### config.mk
export PLATFORM = asap7
export DESIGN_NAME = one_to_eight_demux
export DESIGN_NICKNAME = d
export VERILOG_FILES = /design/src/rtl/one_to_eight_demux_pkg.sv /design/src/rtl/one_to_eight_demux_channel_slot.sv /design/src/rtl/one_to_eight_demux.sv
export SDC_FILE = /design/constraint.sdc
export NUM_CORES = 1
export LEC_CHECK = 0
export ABC_AREA = 1
export BUFFER_PORTS_ARGS = -buffer_cell BUFx2_ASAP7_75t_R
export CAP_MARGIN = 20
export CORE_MARGIN = 3
export CORE_UTILIZATION = 50
export CORNER = TC
export CTS_BUF_LIST = BUFx4_ASAP7_75t_R BUFx8_ASAP7_75t_R BUFx16f_ASAP7_75t_R
export DETAILED_ROUTE_END_ITERATION = 6
export GPL_TIMING_DRIVEN = 1
export PLACE_DENSITY_LB_ADDON = 0.3
export SETUP_SLACK_MARGIN = 50.0
export SLEW_MARGIN = 10
export SYNTH_ARGS = -nofsm -noshare
export SYNTH_HDL_FRONTEND = slang
export SYNTH_SLANG_ARGS = --single-unit
export TNS_END_PERCENT = 20
### constraint.sdc
# times in ps, capacitances in fF
create_clock -name clk -period 850 [get_ports clk]
set_clock_uncertainty 20 [all_clocks]
set_input_delay 85 -clock clk [delete_from_list [all_inputs] [get_ports clk]]
set_output_delay 85 -clock clk [all_outputs]
set_load 1 [all_outputs]
### src/rtl/one_to_eight_demux_pkg.sv
// rtl/one_to_eight_demux_pkg.sv - shared constants and slot state type for the 1:8 demux
package one_to_eight_demux_pkg;

    localparam int NUM_CH     = 8;
    localparam int SEL_W      = 3;
    localparam int CNT_W      = 16;
    localparam int DATA_W_DEF = 8;

    typedef enum logic {
        SLOT_EMPTY = 1'b0,
        SLOT_FULL  = 1'b1
    } slot_state_t;

endpackage

### src/rtl/one_to_eight_demux_channel_slot.sv
// rtl/one_to_eight_demux_channel_slot.sv - one-deep holding register with valid flag per channel
module demux_channel_slot
    import one_to_eight_demux_pkg::*;
#(
    parameter int DATA_W = DATA_W_DEF
) (
    input  logic              clk,
    input  logic              rst_n,
    input  logic              load,
    input  logic [DATA_W-1:0] load_data,
    input  logic              out_ready,
    output logic              out_valid,
    output logic [DATA_W-1:0] out_data
);

    slot_state_t       state_q, state_d;
    logic [DATA_W-1:0] data_q, data_d;
    logic              pop;

    always_ff @(posedge clk or negedge rst_n) begin
        if (!rst_n) begin
            state_q <= SLOT_EMPTY;
            data_q  <= '0;
        end else begin
            state_q <= state_d;
            data_q  <= data_d;
        end
    end

    // load is only raised by the top when the slot is empty or popping this cycle
    always_comb begin
        pop     = (state_q == SLOT_FULL) && out_ready;
        state_d = state_q;
        data_d  = data_q;
        if (load) begin
            data_d = load_data;
        end
        case (state_q)
            SLOT_EMPTY: state_d = load ? SLOT_FULL : SLOT_EMPTY;
            SLOT_FULL:  state_d = (pop && !load) ? SLOT_EMPTY : SLOT_FULL;
            default:    state_d = SLOT_EMPTY;
        endcase
    end

    always_comb begin
        out_valid = (state_q == SLOT_FULL);
        out_data  = data_q;
    end

endmodule

### src/rtl/one_to_eight_demux.sv
// rtl/one_to_eight_demux.sv - routes one input byte stream to eight buffered output lanes
module one_to_eight_demux
    import one_to_eight_demux_pkg::*;
#(
    parameter int DATA_W = DATA_W_DEF
) (
    input  logic                     clk,
    input  logic                     rst_n,
    input  logic [DATA_W-1:0]        in_data,
    input  logic [SEL_W-1:0]         in_sel,
    input  logic                     in_valid,
    output logic                     in_ready,
    output logic [NUM_CH*DATA_W-1:0] out_data,
    output logic [NUM_CH-1:0]        out_valid,
    input  logic [NUM_CH-1:0]        out_ready,
    output logic [CNT_W-1:0]         accept_cnt,
    output logic                     busy
);

    logic              accept;
    logic [NUM_CH-1:0] load_vec;
    logic [CNT_W-1:0]  cnt_q, cnt_d;

    // target may take a byte if empty or being drained in the same cycle
    assign in_ready = ~out_valid[in_sel] | out_ready[in_sel];
    assign accept   = in_valid & in_ready;

    for (genvar k = 0; k < NUM_CH; k++) begin : g_slot
        assign load_vec[k] = accept && (in_sel == SEL_W'(k));

        demux_channel_slot #(
            .DATA_W (DATA_W)
        ) u_slot (
            .clk       (clk),
            .rst_n     (rst_n),
            .load      (load_vec[k]),
            .load_data (in_data),
            .out_ready (out_ready[k]),
            .out_valid (out_valid[k]),
            .out_data  (out_data[k*DATA_W +: DATA_W])
        );
    end

    always_comb begin
        cnt_d = cnt_q;
        if (accept) begin
            cnt_d = cnt_q + CNT_W'(1);
        end
    end

    always_ff @(posedge clk or negedge rst_n) begin
        if (!rst_n) begin
            cnt_q <= '0;
        end else begin
            cnt_q <= cnt_d;
        end
    end

    assign accept_cnt = cnt_q;
    assign busy       = |out_valid;

endmodule

### asap7_excerpts/config.mk
# Excerpt of asap7/config.mk
# A value set with ?= is a default, which the design's own settings replace.
export DONT_USE_CELLS          = *x1p*_ASAP7* *xp*_ASAP7*
export DONT_USE_CELLS          += SDF* ICG*
export MIN_ROUTING_LAYER       ?= M2
export MIN_CLK_ROUTING_LAYER   ?= M4
export MAX_ROUTING_LAYER       ?= M7
### asap7_excerpts/tech.lef
# Excerpt of asap7/lef/asap7_tech_1x_201209.lef
LAYER M2
  TYPE ROUTING ;
  DIRECTION HORIZONTAL ;
  WIDTH 0.018 ;
  PITCH 0.045 0.036 ;
END M2
LAYER M3
  TYPE ROUTING ;
  DIRECTION VERTICAL ;
  PITCH 0.036 ;
  WIDTH 0.018 ;
END M3
LAYER M4
  TYPE ROUTING ;
  DIRECTION HORIZONTAL ;
  PITCH 0.048 ;
  WIDTH 0.024 ;
END M4
LAYER M5
  TYPE ROUTING ;
  DIRECTION VERTICAL ;
  PITCH 0.048 ;
  WIDTH 0.024 ;
END M5
LAYER M6
  TYPE ROUTING ;
  DIRECTION HORIZONTAL ;
  PITCH 0.064 ;
  WIDTH 0.032 ;
END M6
LAYER M7
  TYPE ROUTING ;
  DIRECTION VERTICAL ;
  PITCH 0.064 ;
  WIDTH 0.032 ;
  TYPE ROUTING ;
  DIRECTION VERTICAL ;
END M7
# Excerpt of asap7/lef/asap7sc7p5t_28_R_1x_220121a.lef
SITE asap7sc7p5t
  CLASS CORE ;
  SIZE 0.054 BY 0.270 ;
END asap7sc7p5t
### asap7_excerpts/setRC.tcl
# Excerpt of asap7/setRC.tcl
# Resistance in kohm and capacitance in fF, per um of wire. Final timing uses extracted values instead.
set_layer_rc -layer M2 -resistance 4.62311E-02 -capacitance 1.84542E-01
set_layer_rc -layer M3 -resistance 3.63251E-02 -capacitance 1.53955E-01
set_layer_rc -layer M4 -resistance 2.03083E-02 -capacitance 1.89434E-01
set_layer_rc -layer M5 -resistance 1.93005E-02 -capacitance 1.71593E-01
set_layer_rc -layer M6 -resistance 1.18619E-02 -capacitance 1.76146E-01
set_layer_rc -layer M7 -resistance 1.25311E-02 -capacitance 1.47030E-01
set_wire_rc -signal -resistance 3.23151E-02 -capacitance 1.73323E-01
set_wire_rc -clock -resistance 5.13971E-02 -capacitance 1.44549E-01
### asap7_excerpts/cells.lib
/* An excerpt, not the whole library; the values are those that the flow read. It holds, for a
   selection of cell families, the type with the most total area after synthesis. It also covers
   part of the worst setup path after synthesis. Delay tables are given for some arcs of that path.
   The other tables are samples, cut to their first index points. Units and nominal conditions, the
   same in each file, are given once. Everything else is left out. */
/* asap7/lib/NLDM/asap7sc7p5t_INVBUF_RVT_TT_nldm_220122.lib.gz */
library (asap7sc7p5t_INVBUF_RVT_TT_nldm_211120) {
  delay_model : table_lookup;
  capacitive_load_unit (1,ff);
  leakage_power_unit : "1pW";
  time_unit : "1ps";
  voltage_unit : "1V";
  nom_temperature : 25;
  nom_voltage : 0.7;
  operating_conditions (PVT_0P7V_25C) {
    process : 1;
    temperature : 25;
    voltage : 0.7;
  }
  lu_table_template (delay_template_7x7_x1) {
    variable_1 : input_net_transition;
    variable_2 : total_output_net_capacitance;
  }
  cell (BUFx3_ASAP7_75t_R) {
    area : 0.08748;
    pin (Y) {
      direction : output;
      function : "A";
      max_capacitance : 92.16;
      timing () {
        related_pin : "A";
        timing_sense : positive_unate;
        timing_type : combinational;
        cell_rise (delay_template_7x7_x1) {
          index_1 ("5, 10, 20, 40, 80, 160, 320");
          index_2 ("1.44, 2.88, 5.76, 11.52, 23.04, 46.08, 92.16");
          values ( \
            "15.3359, 17.743, 21.9643, 29.8402, 45.2127, 75.7325, 136.685", \
            "17.108, 19.5031, 23.7218, 31.6066, 46.9681, 77.5072, 138.462", \
            "20.3993, 22.7706, 26.961, 34.7612, 50.1283, 80.6707, 141.619", \
            "25.6271, 28.069, 32.3295, 40.228, 55.5787, 85.9752, 146.954", \
            "32.6833, 35.2581, 39.5581, 47.4627, 62.842, 93.3083, 154.336", \
            "41.9449, 44.8229, 49.3642, 57.2867, 72.6131, 103.187, 164.469", \
            "53.6869, 56.99, 62.0785, 70.2437, 85.4655, 115.86, 176.886" \
          );
        }
      }
    }
    pin (A) {
      direction : input;
      capacitance : 0.62959;
      rise_capacitance : 0.62959;
      fall_capacitance : 0.629566;
    }
  }
  cell (INVx1_ASAP7_75t_R) {
    area : 0.04374;
    leakage_power () {
      value : 51.1588;
    }
    pin (Y) {
      direction : output;
      function : "!A";
      max_capacitance : 46.08;
      timing () {
        related_pin : "A";
        timing_sense : negative_unate;
        timing_type : combinational;
        cell_rise (delay_template_7x7_x1) {
          index_1 ("5, 10, 20, 40, 80, 160, 320");
          index_2 ("0.72, 1.44, 2.88, 5.76, 11.52, 23.04, 46.08");
          values ( \
            "6.90715, 9.84125, 15.5755, 26.9756, 49.6911, 95.0852, 185.841", \
            "8.69936, 11.6159, 17.3129, 28.738, 51.4415, 96.774, 187.526", \
            "11.5932, 15.2686, 21.1646, 32.4575, 55.0418, 100.506, 191.151", \
            "15.6899, 20.6986, 28.2361, 39.9619, 62.513, 107.798, 198.791", \
            "21.0838, 28.1233, 38.7407, 54.3196, 77.9532, 123.03, 213.516", \
            "28.5652, 38.3047, 53.061, 74.7708, 106.1, 154.007, 243.749", \
            "38.8422, 52.0426, 72.259, 102.852, 146.785, 210.057, 305.864" \
          );
        }
      }
    }
    pin (A) {
      direction : input;
      capacitance : 0.619928;
      rise_capacitance : 0.619928;
      fall_capacitance : 0.619647;
    }
  }
}
/* asap7/lib/NLDM/asap7sc7p5t_OA_RVT_TT_nldm_211120.lib.gz */
library (asap7sc7p5t_OA_RVT_TT_nldm_211120) {
  lu_table_template (delay_template_7x7_x1) {
    variable_1 : input_net_transition;
    variable_2 : total_output_net_capacitance;
  }
  cell (OAI21x1_ASAP7_75t_R) {
    area : 0.11664;
    leakage_power () {
      value : 140.085;
    }
    pin (Y) {
      direction : output;
      function : "(!A1 * !A2) + (!B)";
      max_capacitance : 46.08;
      timing () {
        related_pin : "A1";
        timing_sense : negative_unate;
        timing_type : combinational;
        cell_fall (delay_template_7x7_x1) {
          index_1 ("5, 10, 20, 40, 80, 160, 320");
          index_2 ("0.72, 1.44, 2.88, 5.76, 11.52, 23.04, 46.08");
          values ( \
            "7.64595, 9.78613, 13.9435, 22.1568, 38.5133, 71.1851, 136.515", \
            "8.78214, 10.9496, 15.1471, 23.3949, 39.765, 72.4456, 137.773", \
            "10.4612, 12.9974, 17.48, 25.8351, 42.2298, 74.9463, 140.161", \
            "12.9795, 16.0822, 21.3603, 30.4874, 47.0291, 79.747, 144.937", \
            "16.2554, 20.3794, 27.0943, 38.0057, 56.4349, 89.3578, 154.443", \
            "20.0422, 25.7636, 34.7543, 49.0812, 71.4362, 107.899, 173.718", \
            "24.0582, 31.8729, 44.2144, 63.6931, 92.9993, 138.167, 212.049" \
          );
        }
      }
    }
    pin (A1) {
      direction : input;
      capacitance : 1.1124;
      rise_capacitance : 1.1124;
      fall_capacitance : 1.09705;
    }
    pin (A2) {
      direction : input;
      capacitance : 0.952497;
      rise_capacitance : 0.952497;
      fall_capacitance : 0.952422;
    }
    pin (B) {
      direction : input;
      capacitance : 1.25069;
      rise_capacitance : 1.24855;
      fall_capacitance : 1.25069;
    }
  }
}
/* asap7/lib/NLDM/asap7sc7p5t_SEQ_RVT_TT_nldm_220123.lib */
library (asap7sc7p5t_SEQ_RVT_TT_nldm_220123) {
  power_lut_template (passive_power_template_7x1) {
    variable_1 : input_transition_time;
  }
  cell (DFFASRHQNx1_ASAP7_75t_R) {
    area : 0.37908;
    leakage_power () {
      value : 288.555;
    }
    pin (QN) {
      direction : output;
      function : "IQN";
      max_capacitance : 46.08;
    }
    pin (CLK) {
      direction : input;
      capacitance : 0.462899;
      rise_capacitance : 0.462899;
      fall_capacitance : 0.461096;
      internal_power () {
        when : "(!D * !RESETN * !SETN * !QN)";
        rise_power (passive_power_template_7x1) {
          index_1 ("5, 10, 20");
          values ( \
            "0.267014, 0.264108, 0.259228" \
          );
        }
      }
    }
    pin (D) {
      direction : input;
      capacitance : 0.561679;
      rise_capacitance : 0.561679;
      fall_capacitance : 0.558755;
    }
    pin (RESETN) {
      direction : input;
      capacitance : 0.73979;
      rise_capacitance : 0.73979;
      fall_capacitance : 0.737324;
    }
    pin (SETN) {
      direction : input;
      capacitance : 1.07945;
      rise_capacitance : 1.07724;
      fall_capacitance : 1.07945;
    }
    ff (IQN,IQNN) {
      clear : "!SETN";
      clocked_on : "CLK";
      next_state : "!D";
      preset : "!RESETN";
    }
  }
}
/* asap7/lib/NLDM/asap7sc7p5t_SIMPLE_RVT_TT_nldm_211120.lib.gz */
library (asap7sc7p5t_SIMPLE_RVT_TT_nldm_211120) {
  cell (NAND2x2_ASAP7_75t_R) {
    area : 0.1458;
    leakage_power () {
      value : 182.471;
    }
    pin (Y) {
      direction : output;
      function : "(!A) + (!B)";
      max_capacitance : 92.16;
    }
    pin (A) {
      direction : input;
      capacitance : 1.92205;
      rise_capacitance : 1.92205;
      fall_capacitance : 1.84754;
    }
    pin (B) {
      direction : input;
      capacitance : 2.03952;
      rise_capacitance : 2.03814;
      fall_capacitance : 2.03952;
    }
  }
}
* After elaboration in Yosys (flattened, before gate mapping)
Cells that the tools add are included.
Cells by class: order comparisons 1, reductions and logical operators 34, equality and inequality tests 7, bitwise logic cells 11, add/sub/neg operators 1, mux-type cells 28
Operators with widths (count):
- logical AND 1 bit | 24
- 2-to-1 mux 1 bit | 18
- adder 16 x 1 -> 16 bit (second input constant) | 1
- case mux 1 bit (2 select lines) | 8
- equality test 3 bit (second input constant) | 4
- NOT 1 bit | 9
- zero test 1 bit | 8
- OR reduction 8 bit | 1
- binary-select mux 1 bit (select 3 bit) | 2
- equality test 3 x 2 -> 1 bit (second input constant) | 2
- < comparator 3 x 4 -> 1 bit (second input constant) | 1
- equality test 3 x 1 -> 1 bit (second input constant) | 1
- zero test 3 bit | 1
- bitwise AND 1 bit | 1
- bitwise OR 1 bit | 1
Storage, ports and cells: word-level logic and storage cells 99, register bits 88, output and inout port bits 90

* Longest topological paths before layout
word-level depth 10, gate-level depth with buffers 11, depth with buffers taken out 9

* Hierarchy
From an unflattened synthesis, not the netlist that was laid out.
Unflattened totals: cell total of the unflattened synthesis 522, area, all modules 73.439 um^2
Modules (own cells, without submodules):
- demux_channel_slot | area each 6.124 um^2, seq. area each 3.412 um^2, times used 8, cells each 39
- one_to_eight_demux | area each 24.451 um^2, seq. area each 6.065 um^2, times used 1, cells each 210

* Worst setup path after synthesis
Ideal clock, no wire load.
path kind input port to flip-flop, start input port in_sel[2], end register g_slot[0].u_slot.data_q[0], path slack 532.2 ps, cell stages on the path 7, data arrival time 274.7 ps, path buffers 2, path through BUFx3 INVx2 AND3x1 BUFx3 INVx1 OAI21x1 NAND2x2
Between the ends: word-level cells in the longest chain between the ends 6, elaborated cells on any way between the ends 9
Ends and longest elaborated chain:
- start: declaration | line one_to_eight_demux.sv:10 | input logic [SEL_W-1:0] in_sel,
- binary-select mux 1 bit (select 3 bit) | line one_to_eight_demux.sv:25 | assign in_ready = ~out_valid[in_sel] | out_ready[in_sel];
- 2-to-1 mux 1 bit (not written as such) | line one_to_eight_demux.sv:25
- NOT 1 bit | line one_to_eight_demux.sv:25
- bitwise OR 1 bit | line one_to_eight_demux.sv:25
- bitwise AND 1 bit | line one_to_eight_demux.sv:26 | assign accept = in_valid & in_ready;
- logical AND 1 bit (*) | line one_to_eight_demux.sv:29 | assign load_vec[k] = accept && (in_sel == SEL_W'(k));
- end signal: assignment | line one_to_eight_demux_channel_slot.sv:26 | data_q <= data_d;
- end: declaration | line one_to_eight_demux_channel_slot.sv:17 | logic [DATA_W-1:0] data_q, data_d;
Every way passes the cells marked *; elsewhere a longest branch is shown, timed or not. The select of a mux whose other input is x is not followed. A chain may end at the register's enable or synchronous reset.

* Worst setup path after layout
start input port in_sel[0], end register g_slot[7].u_slot.data_q[4]
Between the ends: word-level cells in the longest chain between the ends 6, elaborated cells on any way between the ends 9
Ends and longest elaborated chain (line):
- binary-select mux 1 bit (select 3 bit) | one_to_eight_demux.sv:25
- 2-to-1 mux 1 bit (not written as such) | one_to_eight_demux.sv:25
- NOT 1 bit | one_to_eight_demux.sv:25
- bitwise OR 1 bit | one_to_eight_demux.sv:25
- bitwise AND 1 bit | one_to_eight_demux.sv:26
- logical AND 1 bit (*) | one_to_eight_demux.sv:29
- end signal: assignment | one_to_eight_demux_channel_slot.sv:26
- end: declaration | one_to_eight_demux_channel_slot.sv:17
Marks and branches as above.

* The excerpt's cells in the synthesized netlist
Instances and area:
- DFFASRHQNx1 | count 88, area of all instances 33.359 um^2
- NAND2x2 | count 72, area of all instances 10.498 um^2
- OAI21x1 | count 86, area of all instances 10.031 um^2
- INVx1 | count 106, area of all instances 4.636 um^2
- BUFx3 | count 8, area of all instances 0.700 um^2
- other types (22) | count 228, area of all instances 33.549 um^2
- all cells | count 588, area of all instances 92.773 um^2

* Slew, load and delay along the worst setup path after synthesis
Ideal clock, no wire load.
Launch: path kind input port to flip-flop, arrival at the input port 85.0 ps
Arcs:
- BUFx3 | arc A -> Y, edge in and out rise -> rise, input slew 0.0 ps, output load 8.17 fF, cell delay 23.5 ps
- INVx2 | arc A -> Y, edge in and out rise -> fall, input slew 27.9 ps, output load 6.98 fF, cell delay 22.6 ps
- AND3x1 | arc C -> Y, edge in and out fall -> fall, input slew 28.3 ps, output load 0.63 fF, cell delay 22.4 ps
- BUFx3 | arc A -> Y, edge in and out fall -> fall, input slew 8.2 ps, output load 10.94 fF, cell delay 29.7 ps
- INVx1 | arc A -> Y, edge in and out fall -> rise, input slew 28.7 ps, output load 10.11 fF, cell delay 52.8 ps
- OAI21x1 | arc A1 -> Y, edge in and out rise -> fall, input slew 91.1 ps, output load 1.85 fF, cell delay 23.1 ps
- NAND2x2 | arc A -> Y, edge in and out fall -> rise, input slew 27.4 ps, output load 0.56 fF, cell delay 15.6 ps
End of the path: data arrival time 274.7 ps, data required time 806.9 ps, path slack 532.2 ps

==> summary.md <==
| Metric | Value |
|---|---|
| Count leader, synth | INVx1 |
| Proportion of layout cells with a drive suffix above 1 | 34.9% |
| Critical-path top delay cell | OAI21x1 |
| Post-route antenna net violation count | 0 |
| Critical path launch point | in_sel[0] |
| CP delay by family, top | buffers and inverters |
| Post-synth top area share | 36.0% |
| HPWL Detailed | 1510 µm |
| Min Tclk post-route | 516 ps |
| Global-route wire length before repair | 3040 µm |
| All-Layer GR Usage | 6.22% |
| Cell Area, Synth | 92.8 µm² |
| First drt pass iteration count | 4 |
| GR Overflow Total | 0 |
| Actual slew at the worst max-slew pin | 235 ps |
| Input/output buffers | 111 |
| Clock Root Buffer | BUFx4 |
| Final nets | 776 |
| DRC viols | 0 |
| Slew Limit Fails | 0 |
| TritonCTS clock tree | done |
| Fmax | 1940 MHz |
| Critical Path Start Type | input port |
| Total CTS buffers | 9 |
| Tcrit/Tclk final | 60.8% |
| Critical path arrival | 542 ps |
| Iteration-0 DRC Markers | 73 |
| WL/cell | 2.31 µm |
| Die ar. | 385 µm² |
| Post-CTS sizing | 0 |
| Commonest cells in the synthesized netlist | INVx1 (106), DFFASRHQNx1 (88), OAI21x1 (86) |
| Post-synth top area cell | DFFASRHQNx1 |
| Reg clk slew, reported paths | 27 ps |
| Total of max-cap violations | 0 |
| Vias | 5597 |
| Post-Route WL | 1980 µm |
| CP bufs+invs | 3 |
| Status | complete, no violations |
| Worst r2r path cells | 10 |
| H-tree depth reported by CTS | 3 |
| Setup_tns | 0 ps |
| Primary FF master, synth | DFFASRHQNx1 |
| # clock sinks | 88 |
| Routability congestion estimate | 0.553 |
| Worst r2r src | g_slot[3].u_slot.out_valid$_DFF_PN0_ |
| Vias/cell | 6.53 |
| Crit path kind | in2reg |
| PD cells | 3760 nW/µm² |
| Synthesized area per cell | 0.158 µm² |
| Crit-path cells | BUFx2 > INVx2 > NAND2x1 > AOI21x1 > OAI21x1 > NAND2x1 > OAI21x1 > BUFx10 > OAI21x1 > NAND2x2 |
| RSZ-0062 raised after global routing | false |
| Synth area leaders | DFFASRHQNx1 (36%), NAND2x2 (11%), OAI21x1 (11%), NAND3x2 (10%), NAND3x1 (5.5%) |
| Post-CTS setup buffer count | 0 |
| Initial core utilization | 51.7% |
| Final core utilization | 57.7% |
| Synth Register Bits | 88 |
| Row cnt | 49 |
| Vias in the first global route | 5164 |
| Worst vdd ir | 970 µV |
| Ys async rst share | 100% |
| Mapped Cells | 588 |
| Area grow syn2layout | 11.5% |
| Critical path depth in cells | 10 |
| Synth cell types | 27 |
| Number of diodes | 0 |
| Die height | 19.6 µm |
| Max_slew headroom | 26.6% |
| Synth Warn # | 1 |
| Core ar. | 179 µm² |
| I/O pins | 112 |
| Largest net degree at the start of global routing | 74 |
| Post-synthesis sequential area ratio | 36.0% |
| Die X | 19.6 µm |
| Hold Path Class | in2async |
| Clock Latency Late Sink | 65 ps |
| Max Root-Sink Buffers | 2 |
| Hold Fails Final Rpt | 0 |
| CP Capture Type | flop |
| WP data required | 875 ps |
| CP Max Fanout | 51 |
| CP max stage delay | 99 ps |
| Leakage | 64.9 nW |
| Setup violations, final | 0 |
| CTS Hold Bufs | 0 |
| Cell repeated most along the worst path | OAI21x1 |
[cells in the final DEF (no fill, tap or decap), drive strengths merged]
cell type / count
NAND3: 65
XNOR2: 1
AND2: 4
NAND2: 100
DFFASRHQN: 88
OAI22: 8
AND3: 11
BUF: 127
INV: 119
OAI21: 86
OR5: 1
TIEHI: 88
AND4: 1
NOR3: 2
AOI21: 19
NOR2: 28
XOR2: 9
OR4: 2
[cell families (layout without fill, tap and decap cells)]
| family | Yosys count | in the layout | synth area share, % |
|---|---|---|---|
| other cells | 1 | 88 | 0.0471 |
| xor+xnor | 10 | 10 | 1.73 |
| compound gates | 113 | 113 | 14.5 |
| buf+inv | 162 | 246 | 12.7 |
| flops | 88 | 88 | 36.0 |
| simple gates | 214 | 214 | 35.1 |
[path summary, 6_finish.rpt]
kind / endpoint / slack, ps
max in group asynchronous: g_slot[3].u_slot.out_valid$_DFF_PN0_ / 665
min in group clk: g_slot[5].u_slot.out_valid$_DFF_PN0_ / 10
max: g_slot[7].u_slot.out_data[4]$_DFFE_PN0P_ / 334
min: g_slot[6].u_slot.out_data[4]$_DFFE_PN0P_ / 6
max reg2reg: g_slot[7].u_slot.out_data[4]$_DFFE_PN0P_ / 394
min reg2reg: accept_cnt[2]$_DFFE_PN0P_ / 38
[where the power goes]
group | internal, W | switching [W] | total, W
Combinational | 0.0000687 | 0.000104 | 0.000173
Sequential | 0.000133 | 0.0000120 | 0.000145
Clock | 0.0000275 | 0.0000434 | 0.0000709
[per-stage QoR]
step	total power [W]	instance area (µm²)	hold slack (ps)	worst slack (ps)	instances
floorplan	0.000282	96.6	36.2	532	675
global placement	0.000321	101	38.5	293	840
detailed placement	0.000324	101	38.6	284	840
CTS	0.000393	103	5.91	358	856
global route	0.000406	103	3.36	319	857
finish	0.000389	103	5.54	334	857
[state kept, by name, indices dropped and copies added (netlist names)]
register / count
accept_cnt: 16
g_slot.u_slot.out_data: 64
g_slot.u_slot.out_valid: 8
[per-layer routing]
| layer | track usage (%) | wire, µm |
|---|---|---|
| M7 | 0 | 0 |
| M6 | 0 | 0 |
| M5 | 1.69 | 67 |
| M4 | 3.30 | 251 |
| M3 | 11.9 | 938 |
| M2 | 13.5 | 719 |
[final cells by class]
class	instances	area [µm²]
clock buffer	11	1.20
clock inverter	5	0.379
fill	921	75.9
inverter	114	5.10
multi-input combinational	337	47.6
sequential	88	33.4
tap	98	2.86
tie	88	3.85
timing repair buffer	116	9.13
No activity file was read; power rests on OpenSTA's default activity.
